<file path="src/rtl/sync_frame_sequencer_if.sv">
// Bus bundle between the frame sequencer and its controller: config/sync in, strobes/status out.
interface sync_frame_sequencer_if #(
    parameter int unsigned NCH = 4
);
    logic           sync;
    logic           enable;
    logic [NCH-1:0] ch_mask;
    logic [15:0]    fire_delay;
    logic [15:0]    acq_len;
    logic           clr_overrun;
    logic [NCH-1:0] fire;
    logic           acq;
    logic [3:0]     ch_idx;
    logic           busy;
    logic           frame_done;
    logic           aborted;
    logic [15:0]    overrun_cnt;

    modport slave (
        input  sync, enable, ch_mask, fire_delay, acq_len, clr_overrun,
        output fire, acq, ch_idx, busy, frame_done, aborted, overrun_cnt
    );

    modport master (
        output sync, enable, ch_mask, fire_delay, acq_len, clr_overrun,
        input  fire, acq, ch_idx, busy, frame_done, aborted, overrun_cnt
    );
endinterface

</file>
<file path="src/rtl/sync_frame_sequencer.sv">
// Per-sync acquisition frame: for each enabled channel in ascending order,
// wait the fire delay, strobe fire for one cycle, then hold the acquisition window.
module sync_frame_sequencer #(
    parameter int unsigned NCH        = 4,
    parameter int unsigned CLK_PER_US = 100
) (
    input  logic                       clk,
    input  logic                       rst_n,
    sync_frame_sequencer_if.slave      bus
);
    localparam int unsigned PW = (CLK_PER_US > 1) ? $clog2(CLK_PER_US) : 1;
    localparam logic [NCH-1:0] ONE_HOT0 = NCH'(1);

    typedef enum logic [2:0] {IDLE, DELAY, FIRE, ACQ, NEXT} state_t;

    state_t         state_q, state_d;
    logic [PW-1:0]  pre_q, pre_d;
    logic [15:0]    us_q, us_d;
    logic [3:0]     ch_q, ch_d;
    logic [NCH-1:0] mask_q, mask_d;
    logic [15:0]    dly_q, dly_d;
    logic [15:0]    alen_q, alen_d;
    logic [NCH-1:0] fire_q, fire_d;
    logic           acq_q, acq_d;
    logic           busy_q, busy_d;
    logic           done_q, done_d;
    logic           aborted_q, aborted_d;
    logic [15:0]    ovr_q, ovr_d;

    logic           tick;
    logic           ovr_evt;
    logic [4:0]     first_bit;
    logic [4:0]     next_bit;

    // Lowest set bit of m at index >= lo; bit 4 set means none found.
    function automatic logic [4:0] find_bit(input logic [NCH-1:0] m, input logic [4:0] lo);
        logic [4:0] r;
        r = 5'd16;
        for (int i = NCH - 1; i >= 0; i--) begin
            if (m[i] && (5'(i) >= lo)) r = 5'(i);
        end
        return r;
    endfunction

    always_comb begin
        tick      = (pre_q == PW'(CLK_PER_US - 1));
        ovr_evt   = bus.sync && (state_q != IDLE);
        first_bit = find_bit(bus.ch_mask, 5'd0);
        next_bit  = find_bit(mask_q, 5'(ch_q) + 5'd1);

        state_d   = state_q;
        ch_d      = ch_q;
        mask_d    = mask_q;
        dly_d     = dly_q;
        alen_d    = alen_q;
        done_d    = 1'b0;
        aborted_d = 1'b0;
        ovr_d     = ovr_q;
        pre_d     = tick ? '0 : pre_q + PW'(1);
        us_d      = tick ? us_q + 16'd1 : us_q;

        case (state_q)
            IDLE: begin
                pre_d = '0;
                us_d  = '0;
                if (bus.sync && bus.enable && (bus.ch_mask != '0)) begin
                    mask_d  = bus.ch_mask;
                    dly_d   = bus.fire_delay;
                    alen_d  = (bus.acq_len == 16'd0) ? 16'd1 : bus.acq_len;
                    ch_d    = first_bit[3:0];
                    state_d = (bus.fire_delay == 16'd0) ? FIRE : DELAY;
                end
            end
            DELAY: begin
                if (tick && (us_q == dly_q - 16'd1)) state_d = FIRE;
            end
            FIRE: begin
                pre_d   = '0;
                us_d    = '0;
                state_d = ACQ;
            end
            ACQ: begin
                if (tick && (us_q == alen_q - 16'd1)) begin
                    state_d = NEXT;
                    done_d  = next_bit[4];
                end
            end
            NEXT: begin
                if (!next_bit[4]) begin
                    ch_d    = next_bit[3:0];
                    pre_d   = '0;
                    us_d    = '0;
                    state_d = (dly_q == 16'd0) ? FIRE : DELAY;
                end else begin
                    state_d = IDLE;
                end
            end
            default: state_d = IDLE;
        endcase

        // Enable low kills any frame in progress without a done pulse.
        if ((state_q != IDLE) && !bus.enable) begin
            state_d   = IDLE;
            ch_d      = ch_q;
            done_d    = 1'b0;
            aborted_d = 1'b1;
        end

        if (bus.clr_overrun) ovr_d = ovr_evt ? 16'd1 : 16'd0;
        else if (ovr_evt && (ovr_q != 16'hFFFF)) ovr_d = ovr_q + 16'd1;

        fire_d = (state_d == FIRE) ? (ONE_HOT0 << ch_d) : '0;
        acq_d  = (state_d == ACQ);
        busy_d = (state_d != IDLE);
    end

    always_ff @(posedge clk) begin
        if (!rst_n) begin
            state_q   <= IDLE;
            pre_q     <= '0;
            us_q      <= '0;
            ch_q      <= '0;
            mask_q    <= '0;
            dly_q     <= '0;
            alen_q    <= '0;
            fire_q    <= '0;
            acq_q     <= 1'b0;
            busy_q    <= 1'b0;
            done_q    <= 1'b0;
            aborted_q <= 1'b0;
            ovr_q     <= '0;
        end else begin
            state_q   <= state_d;
            pre_q     <= pre_d;
            us_q      <= us_d;
            ch_q      <= ch_d;
            mask_q    <= mask_d;
            dly_q     <= dly_d;
            alen_q    <= alen_d;
            fire_q    <= fire_d;
            acq_q     <= acq_d;
            busy_q    <= busy_d;
            done_q    <= done_d;
            aborted_q <= aborted_d;
            ovr_q     <= ovr_d;
        end
    end

    assign bus.fire        = fire_q;
    assign bus.acq         = acq_q;
    assign bus.ch_idx      = ch_q;
    assign bus.busy        = busy_q;
    assign bus.frame_done  = done_q;
    assign bus.aborted     = aborted_q;
    assign bus.overrun_cnt = ovr_q;
endmodule
</file>
<file path="src/flat_wrapper.sv">
// flat-port wrapper written by rule: the top's interface ports become plain ports
module sync_frame_sequencer_flat 
#(
    parameter int unsigned NCH        = 4,
    parameter int unsigned CLK_PER_US = 100
)
  (clk, rst_n, bus_sync, bus_enable, bus_ch_mask, bus_fire_delay, bus_acq_len, bus_clr_overrun, bus_fire, bus_acq, bus_ch_idx, bus_busy, bus_frame_done, bus_aborted, bus_overrun_cnt);
  sync_frame_sequencer_if #(.NCH(NCH)) bus_i ();
  input  logic clk;
  input  logic rst_n;
  input wire logic [$bits(bus_i.sync)-1:0] bus_sync;
  input wire logic [$bits(bus_i.enable)-1:0] bus_enable;
  input wire logic [$bits(bus_i.ch_mask)-1:0] bus_ch_mask;
  input wire logic [$bits(bus_i.fire_delay)-1:0] bus_fire_delay;
  input wire logic [$bits(bus_i.acq_len)-1:0] bus_acq_len;
  input wire logic [$bits(bus_i.clr_overrun)-1:0] bus_clr_overrun;
  output wire logic [$bits(bus_i.fire)-1:0] bus_fire;
  output wire logic [$bits(bus_i.acq)-1:0] bus_acq;
  output wire logic [$bits(bus_i.ch_idx)-1:0] bus_ch_idx;
  output wire logic [$bits(bus_i.busy)-1:0] bus_busy;
  output wire logic [$bits(bus_i.frame_done)-1:0] bus_frame_done;
  output wire logic [$bits(bus_i.aborted)-1:0] bus_aborted;
  output wire logic [$bits(bus_i.overrun_cnt)-1:0] bus_overrun_cnt;
  assign bus_i.sync = bus_sync;
  assign bus_i.enable = bus_enable;
  assign bus_i.ch_mask = bus_ch_mask;
  assign bus_i.fire_delay = bus_fire_delay;
  assign bus_i.acq_len = bus_acq_len;
  assign bus_i.clr_overrun = bus_clr_overrun;
  assign bus_fire = bus_i.fire;
  assign bus_acq = bus_i.acq;
  assign bus_ch_idx = bus_i.ch_idx;
  assign bus_busy = bus_i.busy;
  assign bus_frame_done = bus_i.frame_done;
  assign bus_aborted = bus_i.aborted;
  assign bus_overrun_cnt = bus_i.overrun_cnt;
  sync_frame_sequencer #(.NCH(NCH), .CLK_PER_US(CLK_PER_US)) u_core (.clk(clk), .rst_n(rst_n), .bus(bus_i));
endmodule
</file>
<file path="config.mk">
export PLATFORM = ihp-sg13g2
export DESIGN_NAME = sync_frame_sequencer_flat
export DESIGN_NICKNAME = d
export VERILOG_FILES = /design/src/rtl/sync_frame_sequencer_if.sv /design/src/rtl/sync_frame_sequencer.sv /design/src/flat_wrapper.sv
export SDC_FILE = /design/constraint.sdc
export NUM_CORES = 1
export LEC_CHECK = 0
export ABC_CLOCK_PERIOD_IN_PS = 3500
export BUFFER_PORTS_ARGS = -buffer_cell sg13g2_buf_4
export CAP_MARGIN = 10
export CORE_UTILIZATION = 40
export DETAILED_ROUTE_END_ITERATION = 8
export PLACE_DENSITY = 0.71
export SKIP_CTS_REPAIR_TIMING = 1
export SYNTH_ARGS = -nofsm -noshare
export SYNTH_HDL_FRONTEND = slang
export SYNTH_SLANG_ARGS = --single-unit
</file>
<file path="constraint.sdc">
create_clock -name clk -period 3.5 [get_ports clk]
set_input_delay 0 -clock clk [delete_from_list [all_inputs] [get_ports clk]]
set_output_delay 0 -clock clk [all_outputs]
set_load 0.01 [all_outputs]
</file>
# Word level (Yosys, flattened, before mapping)
# Index checks and enable logic that the tools add are counted.
# word_totals
regBits	90
in_bits	41
output_inout_bits	28
# op_classes
n_addsub	6
n_lt_le_gt_ge	4
n_eq_ne	10
shift	1
n_mux	31
bitwise_logic	3
n_reduce_logical	24
# ops
op	count
16-bit 2-to-1 mux	5
16-bit zero test	3
16-bit by 1-bit adder with 16-bit output, second input constant	2
16-bit equality test	2
16-bit case mux with 2 select lines	1
16-bit by 1-bit subtractor with 16-bit output, second input constant	2
4-bit 2-to-1 mux	6
5-bit 2-to-1 mux	4
16-bit != test, second input constant	1
3-bit 2-to-1 mux	5
3-bit case mux with 5 select lines	1
7-bit 2-to-1 mux	2
7-bit case mux with 2 select lines	1
3-bit by 2-bit equality test with 1-bit output, second input constant	4
1-bit logical AND	11
1-bit by 5-bit greater-or-equal comparator with 1-bit output, first input constant	2
2-bit by 5-bit greater-or-equal comparator with 1-bit output, first input constant	2
4-bit case mux with 2 select lines	1
7-bit by 1-bit adder with 7-bit output, second input constant	1
7-bit equality test, second input constant	1
2-bit 2-to-1 mux	3
3-bit nonzero test	2
4-bit by 1-bit adder with 5-bit output, second input constant	1
2-bit AND reduction	2
11 further kinds	14

# Logic depth before layout (Yosys ltp)
# Gate-level depths: netlist of the first run.
# logic_depth
depth_word	12
depth_mapped	11
depth_no_buf	8

# Worst setup path after synthesis of the first run
# Ideal clock, no wire load.
# synth_timing
path_kind	register to register
start	reg u_core.dly_q[0]
end	reg u_core.fire_q[0], in the netlist u_core.bus.fire[0]
setup_time_ns	0.121
arrival_time_ns	1.635
t_required_ns	3.379
setup_slack_ns	1.744
stages_incl_launch_ff	11
period_less_slack_ns	1.756
path_cell_list	dfrbpq_1 -> buf_8 -> or4_1 -> buf_4 -> nor4_2 -> xor2_1 -> a22oi_1 -> a221oi_1 -> nand4_1 -> a221oi_1 -> and4_1
# synth_via
elab_chain_cells	8
# synth_lines
element	line	source
from (decl)	sync_frame_sequencer.sv:21	logic [15:0] dly_q, dly_d;
from (signal assigned)	sync_frame_sequencer.sv:138	dly_q <= dly_d;
16-bit by 1-bit subtractor with 16-bit output	sync_frame_sequencer.sv:75	if (tick && (us_q == dly_q - 16'd1)) state_d = FIRE;
16-bit equality test	sync_frame_sequencer.sv:75	
1-bit logical AND	sync_frame_sequencer.sv:75	
3-bit 2-to-1 mux	sync_frame_sequencer.sv:75	
3-bit case mux with 5 select lines *	sync_frame_sequencer.sv:62	case (state_q)
3-bit 2-to-1 mux *	sync_frame_sequencer.sv:102	if ((state_q != IDLE) && !bus.enable) begin
3-bit by 2-bit equality test with 1-bit output *	sync_frame_sequencer.sv:112	fire_d = (state_d == FIRE) ? (ONE_HOT0 << ch_d) : '0;
2-bit AND reduction (no source line) *	n/a	
to (signal assigned)	sync_frame_sequencer.sv:140	fire_q <= fire_d;
to (decl)	sync_frame_sequencer.sv:23	logic [NCH-1:0] fire_q, fire_d;
# Mark *: on every way between the ends. The rest lies on a longest branch, timed or not.
# A chain may end at the register's enable or synchronous reset.

# Final worst setup path of the first run
# layout_timing
start	reg u_core.dly_q[9]
end	reg u_core.fire_q[0], in the netlist u_core.bus.fire[0]
# The elaborated chain is that of the path after synthesis.

==> results of run 1 <==
## cell type report
cell class                      instances  area (sq um)
Multi-Input combinational cell        497          5050
Inverter                               23           125
Clock buffer                           17           749
Timing Repair Buffer                  140          1870
Fill cell                            1396         11600
Tie cell                               89           646
Clock inverter                          7          38.1
Sequential cell                        89          4360
## per-layer routing
layer,wire length [microns],share of wire (%)
Metal3,7750,41
Metal5,0,0
Metal4,463,2.4
Metal2,10900,57
## cell usage after synthesis, types with 2 or more instances
cell      count  area (sq um)
or4_1         5          72.6
or2_1         9          81.6
o21ai_1      45           408
and3_1        4          50.8
xor2_1       32           464
nor4_1       33           359
nand3_1      15           136
nor2b_1      15           136
buf_1        44           319
nor2_1       72           523
a21oi_1      53           481
nand4_1      21           229
or3_1         2          25.4
nor4_2        4          87.1
and2_1       14           127
buf_8         4          94.3
inv_1        23           125
mux2_1        7           127
nand3b_1      7          88.9
nand2b_1     11          99.8
nor3_1       23           209
nand2_1      63           457
nor3_2        2          32.7
a21o_1        4          50.8
dfrbpq_1     89          4360
xnor2_1      32           464
buf_4         6          87.1
and4_1        4          58.1
a22oi_1       4          43.4
or4_2         2          32.7
a221oi_1      9           131
## flip-flops by register name, summed over array words and instances, names as in the netlist
name / count
u_core.dly_q: 16
u_core.bus.overrun_cnt: 16
u_core.us_q: 16
u_core.bus.acq: 1
u_core.pre_q: 7
u_core.bus.aborted: 1
u_core.state_q: 3
u_core.bus.fire: 4
u_core.mask_q: 3
u_core.bus.frame_done: 1
u_core.bus.busy: 1
u_core.alen_q: 16
u_core.bus.ch_idx: 4
## worst min path at each step
stage	startpoint	cells after the start	endpoint	slack [ns]
floorplan	bus_acq_len[10]	2	u_core.alen_q[10]	0.11
detailed placement	bus_acq_len[13]	3	u_core.alen_q[13]	0.18
global route	bus_ch_mask[0]	5	u_core.mask_q[3]	0.14
finish	bus_ch_mask[0]	5	u_core.mask_q[3]	0.15
global placement	bus_acq_len[10]	3	u_core.alen_q[10]	0.18
CTS	bus_acq_len[10]	3	u_core.alen_q[10]	-0.15
## power groups by stage
stage               sequential [mW]  combinational, mW  clock, mW
floorplan                      1.43              0.168          0
global placement               1.44              0.221          0
detailed placement             1.44              0.223          0
CTS                            1.43              0.224       1.02
global route                   1.43              0.283       1.07
finish                         1.43              0.255       1.00
## kinds of logic (layout without fill, tap and decap cells)
family                 Yosys count  count (layout)  synth area share (%)
flip-flops                      89              89                  43.4
buffers and inverters           77             187                  6.23
AO/OA/AOI/OAI                  115             115                  11.1
other                            1              89                0.0723
AND/OR/NAND/NOR                310             310                  28.5
multiplexers                     8               8                  1.46
XOR/XNOR                        64              64                  9.25
## worst reg2reg max path, stage delays in order, from the launching register on
cell      delay, ns
dfrbpq_1       0.21
nor4_1         0.25
nand4_1        0.37
nor4_1         0.22
or4_2          0.14
mux2_2         0.11
nand4_1        0.19
a221oi_1       0.35
and4_1         0.21
## metrics by stage
stage / total power, mW / area, sq um / utilization [%] / hold slack (ns) / worst slack, ns
finish: 2.68 / 12800 / 52.5 / 0.148 / 1.32
global route: 2.78 / 12800 / 52.5 / 0.141 / 1.16
CTS: 2.68 / 12200 / 49.8 / -0.150 / 1.39
detailed placement: 1.66 / 11400 / 46.6 / 0.177 / 1.43
global placement: 1.66 / 11400 / 46.6 / 0.178 / 1.54
floorplan: 1.60 / 10700 / - / 0.106 / 1.74
==> metrics.log, run 1 <==
[metrics] Final period util: 62.4%
[metrics] number of buffers and inverters on the critical path: 0
[metrics] ratio of total power to cell area: 209 nW/um^2
[metrics] Period minus WS final: 2.18 ns
[metrics] type of the setup path with the least slack: flip-flop to flip-flop
[metrics] critical path's slowest cell: nand4_1
[metrics] CTS Buf Count: 17
[metrics] antenna violation net count after detailed routing: 0
[metrics] switching share of total power: about 17%
[metrics] die extent in y: 193 microns
[metrics] clock transition time at the flip-flop clock pins of the worst setup and hold paths: 0.03 ns
[metrics] antenna diode instance count: 0
[metrics] post-detailed-route DRC marker count: 0
[metrics] clock latency reported for the late side of the worst-skew pair: 0.30 ns
[metrics] reg-to-reg setup timing slack: 1.32 ns
[metrics] CTS HTree Levels: 4
[metrics] delay of the slowest cell on the worst path: 0.37 ns
[metrics] Top delay family on crit path: simple AND/OR/NAND/NOR gates
[metrics] Critical Path, Cell by Cell: nor4_1 > nand4_1 > nor4_1 > or4_2 > mux2_2 > nand4_1 > a221oi_1 > and4_1
[metrics] gr usage total: under 10%
[metrics] full die area: 37400 sq um
[metrics] worst reg-to-reg path cell count: 8
[metrics] CTS tree: built
[metrics] worst reg2reg path endpoint: u_core.bus.fire[0]
[metrics] Yosys cell types: 37
[metrics] status: finished, violations left
[metrics] CP Depth: 8
[metrics] antenna violations before repair: 0
[metrics] FMAX: 0.458 GHz
[metrics] required time of the critical path: 3.67 ns
[metrics] number of hold violations in the final report: 0
[metrics] power dissipated by switching net loads: 461 uW
[metrics] wirelength, routed: 19100 microns
[metrics] unrepaired setup endpoints after global routing: no
[metrics] cell at the root of the clock tree: buf_8
[metrics] routed len/inst: around 22 microns
[metrics] I/O pin count: 69
[metrics] Metal3 usage in global routing: 10.7%
[metrics] Clk pwr share: 37.3%
[metrics] Post-Route Skew: between 0.008 and 0.009 ns
[metrics] worst min-delay path class: input port to flip-flop
[metrics] proportion of power drawn by flip-flops and latches: a little over half
[metrics] total instance count after detailed placement: 798
[metrics] first element of the critical path: u_core.dly_q[9]
[metrics] share of layout cells above drive strength 1: 11.4%
[metrics] proportion of power drawn by combinational gates: 9.5%
[metrics] post-synthesis to final-layout area growth: 27.9%
[metrics] Post-Synthesis Mean Instance Area: 15.1 sq um
[metrics] number of global-route vias before repair: 4890
[metrics] post-synthesis register bit count: just under 90
[metrics] leakage: 802 nW
[metrics] DP HPWL: 14900 microns
[metrics] number of max-fanout violations in the final report: 1
[metrics] critical path startpoint category: flip-flop
[metrics] CP Capture Point: u_core.bus.fire[0]
[metrics] die boundary width: roughly 190 microns
[metrics] pin slew with the least headroom to its limit: 0.423 ns
[metrics] max-slew violations: 0
[metrics] max_slew headroom: 83.1%
[metrics] commonest cells after routing, fill and taps aside: 89 x dfrbpq_1, 89 x tiehi, 72 x nor2_1
[metrics] largest fanout on the critical path: 6
[metrics] row cnt: roughly 40
[metrics] Setup Viol. Count Final: 0
[metrics] IR Drop Worst-Case VDD: 2980 uV
[metrics] arrival time at the worst endpoint: 2.36 ns
[metrics] Overflow after GRT: 0
[metrics] Syn Std Cell Area: around 10000 sq um
[metrics] count of vias placed by the detailed router: 4895
[metrics] Metal4 track demand over resource in global routing: 0%
[metrics] number of DRC markers after the initial detailed-route iteration: 239
[metrics] PortBufs: 68
[metrics] effective utilization at floorplan: 41.0%
[metrics] max-cap check violation count: 0
[metrics] final standard cell count with taps included and fillers excluded: 862
[metrics] GP Congestion: 0.495
[metrics] Metal2 Track Usage GR: 17.6%
[metrics] vias per cell: 5.68
[metrics] violated checks: fanout limit
[metrics] maximum buffer depth of the clock tree: 2
[metrics] kind of capture point of the worst setup path: flip-flop
[metrics] placeable core region: 24500 sq um
[metrics] final sum of negative setup slack: 0 ns
[metrics] wire length of the first global-routing pass: about 30000 microns
[metrics] final layout net count: 898
[metrics] internal power: 2.22 mW
[metrics] highest-utilization routing layer at the global route stage: Metal2
[metrics] Synthesis Warnings: 1
[metrics] largest net degree at the start of global routing: 17
[metrics] Critical R2R Launch: u_core.dly_q[9]
[metrics] TAP cells: 0
[metrics] detailed-routing iteration count for the pre-antenna-repair pass: 4
[metrics] dominant synthesized flop cell: dfrbpq_1
[metrics] gate count of the mapped netlist: approximately 660
[metrics] proportion of synthesized chip area in sequential cells: 43.4%
[metrics] Sinks on Clock Net: 89
Power figures use the tool's default switching activity.
==> run 2, diff against run 1 <==
- ABC_CLOCK_PERIOD_IN_PS: 3500 -> 1900
- PLACE_DENSITY: 0.71 -> 0.73
- clock period: 3.5 -> 1.9 ns (I/O delays scaled with it)
==> metrics.log, run 2 (synthesized netlist as in run 1, its figures left out) <==
[metrics] status: finished, violations left
[metrics] violated checks: fanout limit
[metrics] die extent in y: 193 microns (unchanged)
[metrics] area taken by flip-flops and latches: 4370 sq um (+0.21%)
[metrics] max-cap check violation count: 0 (unchanged)
[metrics] antenna violation net count after detailed routing: 0 (unchanged)
[metrics] CTS Buf Count: 17 (unchanged)
[metrics] unrepaired setup endpoints after global routing: yes
[metrics] clock latency reported for the late side of the worst-skew pair: 0.30 ns (about the same)
[metrics] type of the setup path with the least slack: flip-flop to flip-flop
[metrics] critical path startpoint category: flip-flop
[metrics] DP HPWL: 14800 microns (-0.30%)
[metrics] kind of capture point of the worst setup path: flip-flop
[metrics] TAP cells: 0 (unchanged)
[metrics] placeable core region: 24500 sq um (unchanged)
[metrics] clock transition time at the flip-flop clock pins of the worst setup and hold paths: 0.03 ns (about the same)
[metrics] CP Depth: 9 (+1)
[metrics] routed len/inst: 22.4 microns (+1.0%)
[metrics] count of fill cells added during filler insertion: 1377 (-1.4%)
[metrics] proportion of power drawn by combinational gates: 10.1% (+0.6 points)
[metrics] worst hold path cell count: 6 (+1)
[metrics] Setup Viol. Count Final: 0 (unchanged)
[metrics] FMAX: 0.528 GHz (+15%)
[metrics] effective utilization at floorplan: 41.0% (unchanged)
[metrics] delay of the slowest cell on the worst path: 0.27 ns (-0.10 ns)
[metrics] arrival time at the worst endpoint: 2.07 ns (-0.29 ns)
[metrics] post-detailed-route DRC marker count: 0 (unchanged)
[metrics] crit path setup slack, layout: 0.00627 ns (-1.31 ns)
[metrics] gr usage total: 6.82% (-0.068 points)
[metrics] Metal3 usage in global routing: 10.7% (+0.075 points)
[metrics] wire length on Metal3: 8090 microns (+4.4%)
[metrics] Metal2 Wirelength: 10900 microns (+0.79%)
[metrics] pre-CTS WS: -0.0721 ns (-1.51 ns)
[metrics] row cnt: 41 (unchanged)
[metrics] largest net degree at the start of global routing: 17 (unchanged)
[metrics] number of global-route vias before repair: 4992 (+2.1%)
[metrics] CTS tree: built
[metrics] I/O pin count: 69 (unchanged)
[metrics] Metal2 Track Usage GR: 17.1% (-0.50 points)
[metrics] switching share of total power: 17.7% (+0.52 points)
[metrics] max_slew headroom: 84.8% (+1.7 points)
[metrics] proportion of power drawn by flip-flops and latches: 52.7% (-0.5 points)
[metrics] count of vias placed by the detailed router: 5149 (+5.2%)
[metrics] Post-Route Skew: 0.00960 ns (+0.000778 ns)
[metrics] number of hold violations in the final report: 0 (unchanged)
[metrics] IR Drop Worst-Case VDD: 4990 uV (+68%)
[metrics] number of DRC markers after the initial detailed-route iteration: 229 (-4.2%)
[metrics] worst min-delay path class: input port to flip-flop
[metrics] Sinks on Clock Net: 89 (unchanged)
[metrics] Overflow after GRT: 0 (unchanged)
[metrics] post-synthesis to final-layout area growth: 30.4%
[metrics] total area of multi-input combinational cells: 5100 sq um (+1.0%)
[metrics] PortBufs: 68 (unchanged)
[metrics] Metal4 track demand over resource in global routing: 0.0951% (+0.095 points)
[metrics] Area after DPL: 11600 sq um (+1.5%)
[metrics] Metal4 wirelength from detailed routing: 806 microns (+74%)
[metrics] Top delay family on crit path: simple AND/OR/NAND/NOR gates
[metrics] die boundary width: 193 microns (unchanged)
[metrics] wire length of the first global-routing pass: 29800 microns (-0.72%)
[metrics] required time of the critical path: 2.08 ns (-1.59 ns)
[metrics] Final period util: 99.7% (+37 points)
[metrics] antenna diode instance count: 0 (unchanged)
[metrics] final instance area: 13100 sq um (+2.0%)
[metrics] maximum buffer depth of the clock tree: 2 (unchanged)
[metrics] cell at the root of the clock tree: buf_8
[metrics] highest-utilization routing layer at the global route stage: Metal2
[metrics] Critical Path Most Common Cell: a221oi_1
[metrics] max-slew violations: 0 (unchanged)
[metrics] leakage: 786 nW (-1.9%)
[metrics] Period minus WS final: 1.89 ns (-0.289 ns)
[metrics] most frequent standard cell in the layout excluding fill and tap cells: tiehi
[metrics] antenna violations before repair: 0 (unchanged)
[metrics] number of max-fanout violations in the final report: 1 (unchanged)
[metrics] CTS HTree Levels: 4 (unchanged)
[metrics] final layout net count: 925 (+3.0%)
[metrics] wirelength, routed: 19900 microns (+4.2%)
[metrics] final core utilization: 53.5% (+1.1 points)
[metrics] first element of the critical path: u_core.dly_q[5]
[metrics] internal power: 4.11 mW (+85%)
[metrics] commonest cells after routing, fill and taps aside: 89 x tiehi, 84 x dfrbpq_1, 72 x nor2_1
[metrics] worst reg-to-reg path cell count: 9 (+1)
[metrics] Critical R2R Launch: u_core.dly_q[5]
[metrics] Critical Path, Cell by Cell: or4_2 > nor4_2 > xor2_1 > a22oi_1 > a221oi_1 > nand4_1 > a221oi_1 > buf_2 > and4_1
[metrics] vias per cell: 5.79 (+2.0%)
[metrics] GP Congestion: 0.504 (+1.8%)
[metrics] Clk pwr share: 37.3% (about the same)
[metrics] full die area: 37400 sq um (unchanged)
[metrics] ratio of total power to cell area: 381 nW/um^2 (+82%)
[metrics] power dissipated by switching net loads: 884 uW (+92%)
[metrics] share of layout cells above drive strength 1: 12.3% (+0.89 points)
[metrics] critical path's slowest cell: or4_2
[metrics] total power: 4.99 mW (+86%)
[metrics] detailed-routing iteration count for the pre-antenna-repair pass: 4 (unchanged)
[metrics] pin slew with the least headroom to its limit: 0.380 ns (-0.0427 ns)
[metrics] number of buffers and inverters on the critical path: 1 (+1)
[metrics] worst hold path startpoint: bus_ch_mask[0]
[metrics] largest fanout on the critical path: 4 (-2)
[run 2: changes by cell type in the layout (fill, tap and decap cells not counted), moves of 4 or more]
cell	change
nor4_2	+4
dfrbpq_2	+5
buf_1	+26
nor4_1	-4
dfrbpq_1	-5
[run 2: tightest hold or removal path, cell delays in order]
cell,delay (ns)
buf_4,0.06
nor2_1,0.07
a221oi_1,0.08
a21oi_1,0.05
nor2_1,0.08
nor2_1,0.06
[run 2: final cells by class]
| class | instances | area share [%] |
|---|---|---|
| tie | 89 | 4.93 |
| sequential | 89 | 33.4 |
| clock buffer | 17 | 5.72 |
| inverter | 23 | 0.956 |
| timing repair buffer | 167 | 15.8 |
| multi-input combinational | 497 | 38.9 |
| clock inverter | 7 | 0.291 |
[run 2: stage by stage]
stage          cells  TNS, ns  hold slack (ns)
2_1_floorplan    752        0            0.106
3_3_place_gp     821  -0.0406            0.175
3_5_place_dp     821   -0.222            0.176
4_1_cts          845   -0.317           -0.143
5_1_grt          889   -0.384            0.173
6_report         889        0            0.174
[run 2: path summary, 6_finish.rpt]
check | to | slack, ns
worst max-delay path | u_core.bus.fire[0] | 0.006
worst min-delay path | u_core.bus.ch_idx[0] | 0.17
worst max register to register | u_core.bus.fire[0] | 0.006
worst min register to register | u_core.bus.ch_idx[3] | 0.29
[run 2: power groups by stage]
stage	combinational [mW]	sequential (mW)	clock, mW
final	0.502	2.63	1.86
after global routing	0.552	2.63	1.96
after CTS	0.434	2.63	1.90
after detailed placement	0.430	2.65	0
after global placement	0.426	2.65	0
after floorplan	0.309	2.64	0
[run 2: per-layer routing]
metal | vias up | share of wire (%)
Metal5 | - | 0.17
Metal4 | 4 | 4.1
Metal3 | 131 | 41
Metal2 | 2298 | 55
Metal1 | 2716 | -
==> run 3, diff against run 2 <==
- CELL_PAD_IN_SITES_DETAIL_PLACEMENT: default -> 1
- CELL_PAD_IN_SITES_GLOBAL_PLACEMENT: default -> 2
- CORE_UTILIZATION: 40 -> 35
- PLACE_DENSITY: 0.73 -> 0.9
- RECOVER_POWER: default -> 100
==> metrics.log, run 3 (synthesized netlist as in run 1, its figures left out) <==
[metrics] commonest cells after routing, fill and taps aside: 89 x tiehi, 86 x buf_1, 82 x dfrbpq_1
[metrics] most frequent standard cell in the layout excluding fill and tap cells: tiehi
[metrics] worst min-delay path class: input port to flip-flop
[metrics] Post-Route Skew: 0.00676 ns (-0.00283 ns)
[metrics] maximum buffer depth of the clock tree: 2 (unchanged)
[metrics] share of layout cells above drive strength 1: 9.40% (-2.9 points)
[metrics] die extent in y: 204 microns (+5.7%)
[metrics] largest fanout on the critical path: 4 (unchanged)
[metrics] ratio of total power to cell area: 383 nW/um^2 (+0.45%)
[metrics] number of DRC markers after the initial detailed-route iteration: 326 (+42%)
[metrics] vias per cell: 5.88 (+1.4%)
[metrics] detailed-routing iteration count for the pre-antenna-repair pass: 4 (unchanged)
[metrics] gr usage total: 7.40% (+0.58 points)
[metrics] die boundary width: 204 microns (+5.7%)
[metrics] clock transition time at the flip-flop clock pins of the worst setup and hold paths: 0.03 ns (about the same)
[metrics] FMAX: 0.529 GHz (+0.21%)
[metrics] routed len/inst: 26.4 microns (+18%)
[metrics] full die area: 41800 sq um (+12%)
[metrics] cell at the root of the clock tree: buf_8
[metrics] pre-CTS WS: -0.0516 ns (+0.0205 ns)
[metrics] total power: 5.03 mW (+0.76%)
[metrics] clock latency reported for the late side of the worst-skew pair: 0.30 ns (about the same)
[metrics] pin slew with the least headroom to its limit: 0.335 ns (-0.0449 ns)
[metrics] final core utilization: 46.8% (-6.8 points)
[metrics] critical path startpoint category: flip-flop
[metrics] Setup Viol. Count Final: 0 (unchanged)
[metrics] worst hold slack across all endpoints: 0.00739 ns (-0.166 ns)
[metrics] antenna diode instance count: 0 (unchanged)
[metrics] max_slew headroom: 86.6% (+1.8 points)
[metrics] number of max-fanout violations in the final report: 1 (unchanged)
[metrics] crit path setup slack, layout: 0.0102 ns (+0.00398 ns)
[metrics] PortBufs: 68 (unchanged)
[metrics] wire length of the first global-routing pass: 35800 microns (+20%)
[metrics] number of global-route vias before repair: 5383 (+7.8%)
[metrics] CTS Buf Count: 17 (unchanged)
[metrics] kind of capture point of the worst setup path: flip-flop
[metrics] count of fill cells added during filler insertion: 1963 (+43%)
[metrics] Period minus WS final: 1.89 ns (-0.00398 ns)
[metrics] effective utilization at floorplan: 35.7% (-5.3 points)
[metrics] Final period util: 99.5% (-0.21 points)
[metrics] max-cap check violation count: 0 (unchanged)
[metrics] Overflow after GRT: 0 (unchanged)
[metrics] Sinks on Clock Net: 89 (unchanged)
[metrics] max-slew violations: 0 (unchanged)
[metrics] status: finished, violations left
[metrics] final sum of negative setup slack: 0 ns (unchanged)
[metrics] count of vias placed by the detailed router: 5311 (+3.1%)
[metrics] antenna violations before repair: 0 (unchanged)
[metrics] leakage: 918 nW (+17%)
[metrics] largest net degree at the start of global routing: 17 (unchanged)
[metrics] violated checks: fanout limit
[metrics] required time of the critical path: 2.08 ns (about the same)
[metrics] final layout net count: 940 (+1.6%)
[metrics] I/O pin count: 69 (unchanged)
[metrics] post-synthesis to final-layout area growth: 30.8%
[metrics] DP HPWL: 18100 microns (+22%)
[metrics] post-detailed-route DRC marker count: 0 (unchanged)
[metrics] total instance count after detailed placement: 829 (+0.97%)
[metrics] final standard cell count with taps included and fillers excluded: 904 (+1.7%)
[metrics] type of the setup path with the least slack: flip-flop to flip-flop
[metrics] Area after DPL: 11600 sq um (+0.55%)
[metrics] row cnt: 44 (+7.3%)
[metrics] CTS HTree Levels: 4 (unchanged)
[metrics] CTS tree: built
[metrics] antenna violation net count after detailed routing: 0 (unchanged)
[metrics] placeable core region: 28100 sq um (+15%)
[metrics] IR Drop Worst-Case VDD: 7980 uV (+60%)
[metrics] unrepaired setup endpoints after global routing: yes
[metrics] wirelength, routed: 23900 microns (+20%)
[metrics] GP Congestion: 0.500 (-0.79%)
[metrics] number of hold violations in the final report: 0 (unchanged)
[metrics] final instance area: 13100 sq um (+0.30%)
[metrics] TAP cells: 0 (unchanged)
[metrics] arrival time at the worst endpoint: 2.07 ns (about the same)
-- run 3: final timing paths --
path,startpoint,to,slack (ns),depth (start not counted)
max,u_core.dly_q[3],u_core.bus.fire[2],0.01,9
min,bus_sync,u_core.bus.overrun_cnt[15],0.007,4
max reg2reg,u_core.dly_q[3],u_core.bus.fire[2],0.01,9
min reg2reg,u_core.bus.ch_idx[3],u_core.bus.ch_idx[3],0.28,1
-- run 3: power breakdown --
part           internal (mW)  switching [mW]
combinational          0.245           0.279
clock                   1.27           0.605
sequential              2.60          0.0329
total                   4.11           0.918
-- run 3: critical path: stages (launching register included) --
cell and delay [ns]:
dfrbpq_2 0.20, or4_1 0.30, or3_2 0.24, nor4_2 0.15, nor3_1 0.08, a221oi_1 0.17, nand4_1 0.17, a221oi_1 0.20
buf_2 0.13, and4_1 0.13
-- run 3: layer usage --
metal,wire [microns],GRT usage (%)
Metal5,0,0
Metal4,924,0.181
Metal3,8840,10.2
Metal2,14100,20.4
-- run 3: area by class of cell --
class	count	area [sq um]	area share [%]
multi-input cells	497	5130	39.0
tie cells	89	646	4.92
flip-flops and latches	89	4370	33.3
repair buffers	182	2080	15.8
clock buffers	17	749	5.70
clock inverters	7	38.1	0.290
inverters	23	125	0.953
